<file path="config.mk">
export PLATFORM = asap7
export DESIGN_NAME = ud_dir_ctrl
export DESIGN_NICKNAME = d
export VERILOG_FILES = /design/src/rtl/ud_pkg.sv /design/src/rtl/ud_debounce.sv /design/src/rtl/ud_dir_ctrl.sv
export SDC_FILE = /design/constraint.sdc
export NUM_CORES = 1
export LEC_CHECK = 0
export ABC_AREA = 1
export BUFFER_PORTS_ARGS = -buffer_cell BUFx2_ASAP7_75t_R
export CORE_UTILIZATION = 26
export CORNER = BC
export CTS_BUF_LIST = BUFx4_ASAP7_75t_R BUFx8_ASAP7_75t_R
export CTS_CLUSTER_DIAMETER = 20
export DETAILED_ROUTE_END_ITERATION = 12
export PLACE_DENSITY = 0.52
export RECOVER_POWER = 100
export SLEW_MARGIN = 15
export SYNTH_ARGS = -nofsm -noshare
export SYNTH_HDL_FRONTEND = slang
export SYNTH_SLANG_ARGS = --single-unit
export TNS_END_PERCENT = 50
</file>
<file path="constraint.sdc">
# times in ps, capacitances in fF
create_clock -name clk -period 164 [get_ports clk]
set_clock_uncertainty 20 [all_clocks]
set_input_delay 32.8 -clock clk [delete_from_list [all_inputs] [get_ports clk]]
set_output_delay 32.8 -clock clk [all_outputs]
set_load 10 [all_outputs]
</file>
<file path="src/rtl/ud_pkg.sv">
// Shared types for the up/down direction controller: FSM state encoding
// (doubles as the mode output) and the default counter width.
package ud_pkg;
    localparam int UD_CNT_W = 5;

    typedef enum logic [1:0] {
        MAN_UP    = 2'b00,
        MAN_DOWN  = 2'b01,
        AUTO_UP   = 2'b10,
        AUTO_DOWN = 2'b11
    } ud_state_t;
endpackage

</file>
<file path="src/rtl/ud_debounce.sv">
// Button conditioner: 2-flop synchronizer, DB_CYCLES-sample debouncer and a
// one-cycle press pulse registered together with the debounced rising edge.
module ud_debounce #(
    parameter int DB_CYCLES = 4
) (
    input  logic clk,
    input  logic reset,
    input  logic btn,
    output logic press
);
    localparam int CW = $clog2(DB_CYCLES + 1);
    localparam logic [CW-1:0] LAST = CW'(DB_CYCLES - 1);

    logic          sync1;
    logic          sync2;
    logic          level;
    logic [CW-1:0] cnt;

    always_ff @(posedge clk or posedge reset) begin
        if (reset) begin
            sync1 <= 1'b0;
            sync2 <= 1'b0;
            level <= 1'b0;
            cnt   <= '0;
            press <= 1'b0;
        end else begin
            sync1 <= btn;
            sync2 <= sync1;
            press <= 1'b0;
            if (sync2 == level) begin
                cnt <= '0;
            end else if (cnt == LAST) begin
                // DB_CYCLES-th consecutive differing sample: accept the new level
                level <= sync2;
                cnt   <= '0;
                press <= sync2;
            end else begin
                cnt <= cnt + 1'b1;
            end
        end
    end
endmodule

</file>
<file path="src/rtl/ud_dir_ctrl.sv">
// Direction controller for the up_down counter: debounced buttons pick the direction;
// with UD_AUTO_BOUNCE_EN defined, auto mode reverses at CNT_MAX-1 / CNT_MIN+1 feedback.
module ud_dir_ctrl
    import ud_pkg::*;
#(
    parameter int DB_CYCLES = 4,
    parameter int CNT_W     = UD_CNT_W,
    parameter int CNT_MAX   = 31,
    parameter int CNT_MIN   = 0
) (
    input  logic             clk,
    input  logic             reset,
    input  logic             btn_up,
    input  logic             btn_down,
    input  logic             auto_en,
    input  logic [CNT_W-1:0] count,
    output logic             up_down,
    output logic [1:0]       mode,
    output logic             dir_flip
);
    logic      press_up;
    logic      press_down;
    ud_state_t state;
    ud_state_t next;

    ud_debounce #(.DB_CYCLES(DB_CYCLES)) u_db_up (
        .clk   (clk),
        .reset (reset),
        .btn   (btn_up),
        .press (press_up)
    );

    ud_debounce #(.DB_CYCLES(DB_CYCLES)) u_db_down (
        .clk   (clk),
        .reset (reset),
        .btn   (btn_down),
        .press (press_down)
    );

`ifdef UD_AUTO_BOUNCE_EN
    // Flip one step early so the counter's next step lands on the limit itself.
    localparam logic [CNT_W-1:0] FLIP_HI = CNT_W'(CNT_MAX - 1);
    localparam logic [CNT_W-1:0] FLIP_LO = CNT_W'(CNT_MIN + 1);

    always_comb begin
        next = state;
        if (press_up && press_down) begin
            next = state;
        end else if (press_up) begin
            next = auto_en ? AUTO_UP : MAN_UP;
        end else if (press_down) begin
            next = auto_en ? AUTO_DOWN : MAN_DOWN;
        end else if (state[1] && !auto_en) begin
            next = ud_state_t'({1'b0, state[0]});
        end else if (!state[1] && auto_en) begin
            next = ud_state_t'({1'b1, state[0]});
        end else if (state == AUTO_UP && count >= FLIP_HI) begin
            next = AUTO_DOWN;
        end else if (state == AUTO_DOWN && count <= FLIP_LO) begin
            next = AUTO_UP;
        end
    end
`else
    logic unused_auto;
    assign unused_auto = ^{auto_en, count};

    always_comb begin
        next = state;
        if (press_up && !press_down) begin
            next = MAN_UP;
        end else if (press_down && !press_up) begin
            next = MAN_DOWN;
        end
    end
`endif

    always_ff @(posedge clk or posedge reset) begin
        if (reset) begin
            state    <= MAN_UP;
            up_down  <= 1'b1;
            dir_flip <= 1'b0;
        end else begin
            state    <= next;
            up_down  <= ~next[0];
            dir_flip <= (~next[0]) != up_down;
        end
    end

    assign mode = state;
endmodule

</file>
==> results, run 1 <==
- The tool flagged a number of max-cap violations equal to 0.
- The average size of a mapped cell is 0.165 um^2.
- The cell row count is 23.
- Summed over all cells, the static leakage comes to 0.00572 uW.
- The most used flip-flop cell after synthesis is DFFASRHQNx1_ASAP7_75t_R.
- For the pin with the worst max-slew slack, the measured transition is 61.4 ps.
- Synthesis produced 63 cells.
- After synthesis, the largest family of logic cells by area is simple AND/OR/NAND/NOR gates.
- The DRC marker count from the first detailed-route iteration is 6.
- The placed wire-length estimate after detailed placement is 98 um.
- Walking the worst path, the cells encountered are INVx2, BUFx6f.
- The net count of the finished layout is 112.
- Ranked by instance count, the synthesized netlist is headed by DFFASRHQNx1_ASAP7_75t_R, INVx1_ASAP7_75t_R, INVx2_ASAP7_75t_R, NAND2x1_ASAP7_75t_R.
- The first-pass GRT wire length is 241 um.
- Global routing used 1.46% of the available M4 tracks.
- The I/O pin total is 14.
- The final layout contains routed wiring with a total length of 135 um.
- The starting utilization of the core area is 26.8%.
- For this run, global-route usage on M3 was measured as 5.42%.
- The post-synthesis share of cell area spent on xor and xnor gates is 3.36%.
- The share of layout cells above drive strength 1 is 32.7%.
- Along the worst path, the maximum fanout reaches 2.
- Entering global routing, the biggest net connects 11 pins.
- The number of clock buffers added by TritonCTS is 3.
- The stage delay of the slowest cell on the critical path is 47 ps.
- The placeable core region is 38.9 um^2.
- On the final layout, the worst hold slack is 8.04 ps.
- Dividing the detail-routed wire length by the instance count gives 0.918 um.
- The root cell of the clock tree is BUFx4_ASAP7_75t_R.
- The global routing usage summed across all routing layers is 2.90%.
- The netlist uses 17 different library cells.
- The count of buffer and inverter cells on the critical path is 2.
- The global placer's final weighted congestion is 0.461.
- The final critical delay including setup and external delays is 166 ps.
- The total vias in the final route is 576.
- The post-synthesis cell area is 10.4 um^2.
- Yosys attributes the largest share of cell area to DFFASRHQNx1_ASAP7_75t_R, NAND2x1_ASAP7_75t_R, OAI21x1_ASAP7_75t_R.
- The number of max-slew violations in the final report is 0.
- The number of detailed-route iterations in the first pass is 2.
- For this design the ratio of total power to cell area is 40200 nW/um^2.
- The die covers 69.3 um^2.
- The run finished, with violations left.
- The area share of and/or/nand/nor cells after synthesis is 18.3%.
- The cell with the most instances after synthesis is DFFASRHQNx1_ASAP7_75t_R.
- Across all setup checks in the final design, the least slack found is -1.64 ps.
- The number of fill cells in the layout is 191.
- The number of placed instances with taps included is 131.
- STA classifies the critical path startpoint as a register.
- The clock transition at the registers of the reported paths is 16 ps.
- In this design, the largest share of critical-path delay is due to flip-flops.
- The proportion of netlist area held by the largest area contributor is 61.9%.
- The remaining max-slew budget at the tightest pin is 80.8%.
- The arithmetic-cell share of the synthesized area counting full adders, half adders and majority gates is 0%.
- Summed over all layers, the global routing overflow is 0.
- The final critical path takes up 101% of the cycle.
- The count of nets left with antenna violations once routing finished came out at 0.
- The count of inserted antenna diode cells is 0.
- The post-layout instance count excluding filler cells is 147.
- Of all flip-flops after synthesis, the portion carrying an async set or reset was 100%.
- Data arrives at the worst endpoint at 113 ps.
- The highest achievable clock rate is 6.04 GHz.
- The clock latency of the later-clocked register in the worst-skew pair is 38 ps.
- Across the VDD grid, the largest voltage drop is 0.00740 V.
- The number of warnings printed during yosys synthesis is 1.
- The number of buffers on the longest clock path is 2.
- The final routed DRC violation total is 0.
- The min-delay analysis places its worst path in the category in -> reg.
- The synthesized flop and latch total is 17.
- For flop-to-flop paths, the worst setup slack is 17 ps.
- The worst setup path is captured at a primary output.
- The TritonCTS sink count is 17.
- The final count of negative-setup-slack endpoints is 2.
- The global routing usage on M2 is 5.74%.
- Measured along the y axis, the die boundary spans 8.33 um.
- Compared with the post-synthesis result, the final layout area differs by 37.4%.
- The global routing stage identified its most utilized layer as M2.
- For this run, the register share of the synthesized area comes to 61.9%.
- The final number of hold-violating endpoints is 0.
- The width of the chip is 8.33 um.
- The worst path required time is 111 ps.
- The cell type with the highest aggregate area in the netlist is DFFASRHQNx1_ASAP7_75t_R.
- TritonCTS built the clock tree.
- Setup repair after global routing could not meet its margin everywhere.
- The number of I/O port buffers is 6.
- The master of the slowest instance on the critical path is DFFASRHQNx1_ASAP7_75t_R.
- The critical path in this run is classified as reg -> out.
- Summing the areas of all compound-gate instances in the mapped netlist gives 7.28% of the synthesized area.
- The via count of the first global-routing pass is 591.
- The post-detailed-route via-to-cell ratio is 3.92.
- In this run the number of H-tree levels came out at 1.
- The checks that failed: setup timing.
==> stage by stage <==
step | total power [uW] | instance area, um^2 | setup WS, ps | TNS, ps | util, %
after floorplan | 409 | 11.1 | 20.5 | 0 | -
after global placement | 436 | 13.0 | 22.1 | 0 | 33.3
after detailed placement | 439 | 13.0 | 22.0 | 0 | 33.3
after CTS | 571 | 14.3 | -4.62 | -9.09 | 36.7
after global routing | 596 | 14.3 | -4.55 | -8.62 | 36.8
final | 575 | 14.3 | -1.64 | -2.84 | 36.8
==> cells in the final DEF, fill, tap and decap left out <==
master                   instances
DFFASRHQNx1_ASAP7_75t_R         17
TIEHIx1_ASAP7_75t_R             17
INVx1_ASAP7_75t_R               13
BUFx2_ASAP7_75t_R               12
NAND2x1_ASAP7_75t_R              6
BUFx3_ASAP7_75t_R                5
INVx2_ASAP7_75t_R                4
OAI21x1_ASAP7_75t_R              4
AND3x2_ASAP7_75t_R               4
BUFx4_ASAP7_75t_R                3
NOR2x1_ASAP7_75t_R               2
AO21x1_ASAP7_75t_R               2
XNOR2x1_ASAP7_75t_R              2
AND2x2_ASAP7_75t_R               2
NOR3x1_ASAP7_75t_R               2
BUFx6f_ASAP7_75t_R               2
AOI21x1_ASAP7_75t_R              1
NOR2x2_ASAP7_75t_R               1
NAND3x1_ASAP7_75t_R              1
TIELOx1_ASAP7_75t_R              1
==> kinds of logic after synthesis <==
| logic type | Yosys count |
|---|---|
| compound gates | 7 |
| xor+xnor | 2 |
| buf+inv | 17 |
| flops | 17 |
| other cells | 2 |
| simple gates | 18 |
==> worst paths after layout <==
path	startpoint	end	cells after the start
setup / recovery	up_down$_DFF_PP1_	up_down	2
hold / removal	btn_up	u_db_up.sync1$_DFF_PP0_	4
setup reg to reg	u_db_down.sync2$_DFF_PP0_	u_db_down.cnt[1]$_DFF_PP0_	3
hold reg to reg	u_db_down.sync1$_DFF_PP0_	u_db_down.sync2$_DFF_PP0_	1
max in group asynchronous	reset	u_db_up.level$_DFFE_PP0P_	5
min in group asynchronous	reset	u_db_up.sync2$_DFF_PP0_	4
==> tightest hold or removal path: stages <==
cell	delay [ps]
BUFx2_ASAP7_75t_R	10
BUFx2_ASAP7_75t_R	12
BUFx2_ASAP7_75t_R	12
BUFx2_ASAP7_75t_R	12
==> repair_timing <==
action | CTS | global route
resized for setup | 8 | 0
endpoints found under the hold margin | 11 | 0
hold buffers | 8 | 0
setup buffers | 2 | 2
pin swaps | 0 | 0
setup endpoints to repair | 3 | 2
==> per-layer routing <==
layer	vias to the layer above	routed length [um]
M7	-	0
M6	0	0
M5	0	4
M4	6	10
M3	13	64
M2	320	55
M1	237	-
==> flip-flops by register name, summed over array words and instances (netlist names) <==
signal           count
dir_flip             1
mode                 1
u_db_down.cnt        3
u_db_down.level      1
u_db_down.press      1
u_db_down.sync1      1
u_db_down.sync2      1
u_db_up.cnt          3
u_db_up.level        1
u_db_up.press        1
u_db_up.sync1        1
u_db_up.sync2        1
up_down              1
==> area by class of cell <==
type / instances / area (um^2) / share of cell area, %
Inverter: 16 / 0.744 / 5.20
Tie cell: 18 / 0.787 / 5.50
Clock buffer: 3 / 0.306 / 2.14
Timing Repair Buffer: 19 / 1.60 / 11.2
Clock inverter: 1 / 0.0583 / 0.408
Multi-Input combinational cell: 27 / 3.02 / 21.1
Tap cell: 46 / 1.34 / 9.38
Sequential cell: 17 / 6.44 / 45.1
==> where the power goes <==
| part | internal [uW] | switching [uW] | total [uW] |
|---|---|---|---|
| Clock | 45.9 | 49.7 | 95.6 |
| Sequential | 187 | 35.2 | 222 |
| Combinational | 114 | 143 | 257 |
| Total | 346 | 228 | 575 |
Power figures use the tool's default switching activity.
==> run 2, diff against run 1 <==
Settings changed: SYNTH_HIERARCHICAL from default to 1, SYNTH_MINIMUM_KEEP_SIZE from default to 0.
==> run 2 against run 1 <==
  * The flow still finishes with violations (setup timing)
  * Power increased by 8.6%
  * Sequential power increased by 6%
  * Via count increased by 9.4%
  * Clock power increased by 2.5%
  * Cell count increased by 8.2%
  * Critical endpoint is now mode[0]
  * Largest power group unchanged
==> results, run 2 <==
- The peak ir drop on the vdd network came to 0.00452 V (-39%).
- The leakage power total is 0.00634 uW (+11%).
- STA classifies the critical path startpoint as a register.
- The number of nets in the finished design is 122 (+8.9%).
- The width of the chip is 8.82 um (+5.9%).
- The number of placed instances with taps included was 142 (+8.4%).
- The post-route antenna net violation count is 0 (unchanged).
- The worst setup path is captured at a primary output.
- The data arrival at the endpoint of the critical path came to 116 ps (+3 ps).
- The instance count along the most critical hold path is 4 (unchanged).
- The die height is 8.82 um (+5.9%).
- The count of inserted antenna diode cells was 0 (unchanged).
- The cell-internal power was 348 uW (+0.63%).
- The post-synthesis cell area came to 12.1 um^2 (+16%).
- The final hold slack is 7.75 ps (-0.284 ps).
- The cell area after layout is 15.6 um^2 (+9.1%).
- The clock latency of the later-clocked register in the worst-skew pair came to 38 ps (about the same).
- Of all cell types, the one taking the most synthesized area is DFFASRHQNx1_ASAP7_75t_R.
- The library cells used most frequently in the layout, excluding fill and tap cells, are DFFASRHQNx1_ASAP7_75t_R, TIEHIx1_ASAP7_75t_R, INVx1_ASAP7_75t_R.
- The reported net switching power is 276 uW (+21%).
- The DRC marker count from the first detailed-route iteration is 8 (+2).
- The global routing usage summed across all routing layers is 2.79% (-0.10 points).
- Setup repair after global routing could not meet its margin everywhere.
- The worst setup slack before clock tree synthesis is 26.2 ps (+4.19 ps).
- The total cell area at the placement stage came to 14.5 um^2 (+12%).
- The I/O pin total is 14 (unchanged).
- The commonest cells after synthesis are DFFASRHQNx1_ASAP7_75t_R, INVx1_ASAP7_75t_R, INVx2_ASAP7_75t_R, NOR2x2_ASAP7_75t_R.
- The cell row count is 24 (+4.3%).
- The proportion of power drawn by combinational gates was 46.7% (+2.0 points).
- The class of the worst hold path is in -> reg.
- The root cell of the clock tree is BUFx4_ASAP7_75t_R.
- The power density over cell area is 40000 nW/um^2 (-0.42%).
- The sequential fraction of the synthesis area is 53.3% (-8.6 points).
- The per-cell routed wire length was 0.956 um (+4.1%).
- The placeable core region came to 43.7 um^2 (+12%).
- The starting utilization of the core area is 27.6% (+0.87 points).
- The final critical delay including setup and external delays came to 169 ps (+3.32 ps).
- The pin count of the biggest net entering global routing came to 11 (unchanged).
- The number of H-tree branching levels is 1 (unchanged).
- The final setup slack of the worst path is -4.96 ps (-3.32 ps).
- The worst reg2reg path depth was 6 (+3).
- The remaining max-slew budget at the tightest pin is 86.3% (+5.5 points).
- The final count of negative-setup-slack endpoints came to 2 (unchanged).
- The die area is 77.8 um^2 (+12%).
- The max-capacitance violation count is 0 (unchanged).
- The worst path required time came to 111 ps (about the same).
- The CTS buffer count is 3 (unchanged).
- The largest registers in the layout are u_db_down/cnt (3), u_db_up/cnt (3).
- The transition at the pin with the smallest max-transition slack is 43.9 ps (-17.5 ps).
- The clock tree from TritonCTS is done.
- The post-layout instance count excluding filler cells is 159 (+8.2%).
- The proportion of total power due to net switching is 44.2% (+4.4 points).
- The maximum fanout along the worst path is 2 (unchanged).
- DFFASRHQNx1_ASAP7_75t_R is the most common cell in the netlist.
- Yosys attributes the largest share of cell area to DFFASRHQNx1_ASAP7_75t_R, NOR2x2_ASAP7_75t_R, INVx1_ASAP7_75t_R.
- The share of layout cells above drive strength 1 is 34.2% (+1.6 points).
- The final routed DRC violation total is 0 (unchanged).
- The number of I/O port buffers is 6 (unchanged).
- The fraction of registers with async set/reset is 100% (unchanged).
- The signed area change from the synthesized netlist to the final layout is 29.1%.
- The total vias in the final route was 630 (+9.4%).
- The post-detailed-route via-to-cell ratio is 3.96 (+1.1%).
- The number of fill cells in the layout is 230 (+20%).
- The gate count of the mapped netlist came to 75 (+19%).
- The clock transition at the registers of the reported paths came to 16 ps (about the same).
- The number of buffers on the longest clock path is 2 (unchanged).
- The average size of a mapped cell is 0.161 um^2 (-2.5%).
- The flow ran to the end, but the final reports show violations.
- The placed wire-length estimate after detailed placement is 115 um (+17%).
- The final wirelength is 152 um (+13%).
- The final number of hold-violating endpoints is 0 (unchanged).
- The synthesized flop and latch total is 17 (unchanged).
- The number of detailed-route iterations in the first pass is 2 (unchanged).
- The sequential fraction of design power is 37.6% (-1.0 points).
- The proportion of netlist area held by the largest area contributor is 53.3% (-8.6 points).
- The via count of the first global-routing pass came to 654 (+11%).
- The post-synthesis cell type count was 17 (unchanged).
- The highest achievable clock rate is 5.92 GHz (-2.0%).
- The global placer's final weighted congestion is 0.490 (+6.4%).
- The number of max-slew violations in the final report is 0 (unchanged).
- The TritonCTS sink count is 17 (unchanged).
- The relative contribution of the clock network to total power is 15.7% (-0.9 points).
- The first-pass GRT wire length came to 270 um (+12%).
- The worst setup path is of the reg -> out kind.
- The share of the core filled with cells is 35.7% (-1.1 points).
- The total overflow reported by the global router is 0 (unchanged).
- The ratio of final minimum period to clock period is 103% (+2.0 points).
- The number of warnings printed during yosys synthesis was 34 (+33).
- The final reports fail on setup timing.
- The most used flip-flop cell after synthesis is DFFASRHQNx1_ASAP7_75t_R.
run 2: cell types whose count changed after synthesis, moves of 3 or more:
cell and change:
AND3x2_ASAP7_75t_R -4, INVx1_ASAP7_75t_R +6, INVx3_ASAP7_75t_R +3, NAND2x1_ASAP7_75t_R -4
NAND2x2_ASAP7_75t_R +4, NOR2x2_ASAP7_75t_R +4
run 2: layout make-up:
type                       instances  area [um^2]  share of cell area, %
sequential                        17         6.44                   41.3
multi-input combinational         29         3.81                   24.4
timing repair buffer              19         1.59                   10.2
tap                               48         1.40                   8.97
inverter                          24         1.21                   7.76
tie                               18        0.787                   5.05
clock buffer                       3        0.306                   1.96
clock inverter                     1       0.0583                  0.374
run 2: worst max-delay path, cell delays in order, from the launching register on:
cell and delay, ps:
DFFASRHQNx1_ASAP7_75t_R 49, INVx2_ASAP7_75t_R 11, BUFx6f_ASAP7_75t_R 17
run 2: path summary, 6_finish.rpt:
| path | startpoint | to | slack (ps) |
|---|---|---|---|
| hold / removal | btn_up | u_db_up/sync1$_DFF_PP0_ | 8 |
| min in group asynchronous | reset | up_down$_DFF_PP1_ | 11 |
| hold reg to reg | u_db_down/sync1$_DFF_PP0_ | u_db_down/sync2$_DFF_PP0_ | 11 |
| setup / recovery | mode[0]$_DFF_PP0_ | mode[0] | -5 |
| setup reg to reg | mode[0]$_DFF_PP0_ | dir_flip$_DFF_PP0_ | 21 |
| max in group asynchronous | reset | mode[0]$_DFF_PP0_ | 84 |
run 2: metal layers:
layer  wire length (um)  share of wire [%]  up-vias  track usage (%)
M2                   56                 37      354             5.43
M1                    -                  -      254                -
M5                    3                2.0        0             1.17
M4                   13                8.6        5             1.33
M6                    0                  0        0                0
M7                    0                  0        -                0
M3                   78                 51       17             5.70
run 2: cell families (layout without fill, tap and decap cells):
| logic type | Yosys count | in the layout | share of synthesized area (%) |
|---|---|---|---|
| XOR/XNOR | 4 | 4 | 5.79 |
| AND/OR/NAND/NOR | 20 | 20 | 24.0 |
| AO/OA/AOI/OAI | 5 | 5 | 4.83 |
| buffers and inverters | 25 | 47 | 10.6 |
| other | 4 | 18 | 1.45 |
| flip-flops | 17 | 17 | 53.3 |
run 2: per-stage QoR:
| step | setup TNS, ps | total power (uW) |
|---|---|---|
| CTS | -11.1 | 629 |
| floorplan | 0 | 465 |
| finish | -9.83 | 624 |
| detailed placement | 0 | 496 |
| global placement | 0 | 493 |
| global route | -16.6 | 646 |
run 2: repair_timing:
item | CTS | global route
hold endpoints to repair | 19 | 0
setup buffers | 2 | 1
hold buffers | 10 | 0
gates cloned | 0 | 0
setup endpoints to repair | 3 | 2
gates resized for setup | 7 | 0
run 2: power by group through the flow:
stage | sequential [uW] | combinational (uW) | clock (uW)
after floorplan | 236 | 228 | 0
after global placement | 238 | 254 | 0
after detailed placement | 240 | 256 | 0
after CTS | 235 | 294 | 100
after global routing | 238 | 305 | 104
final | 235 | 291 | 98.0
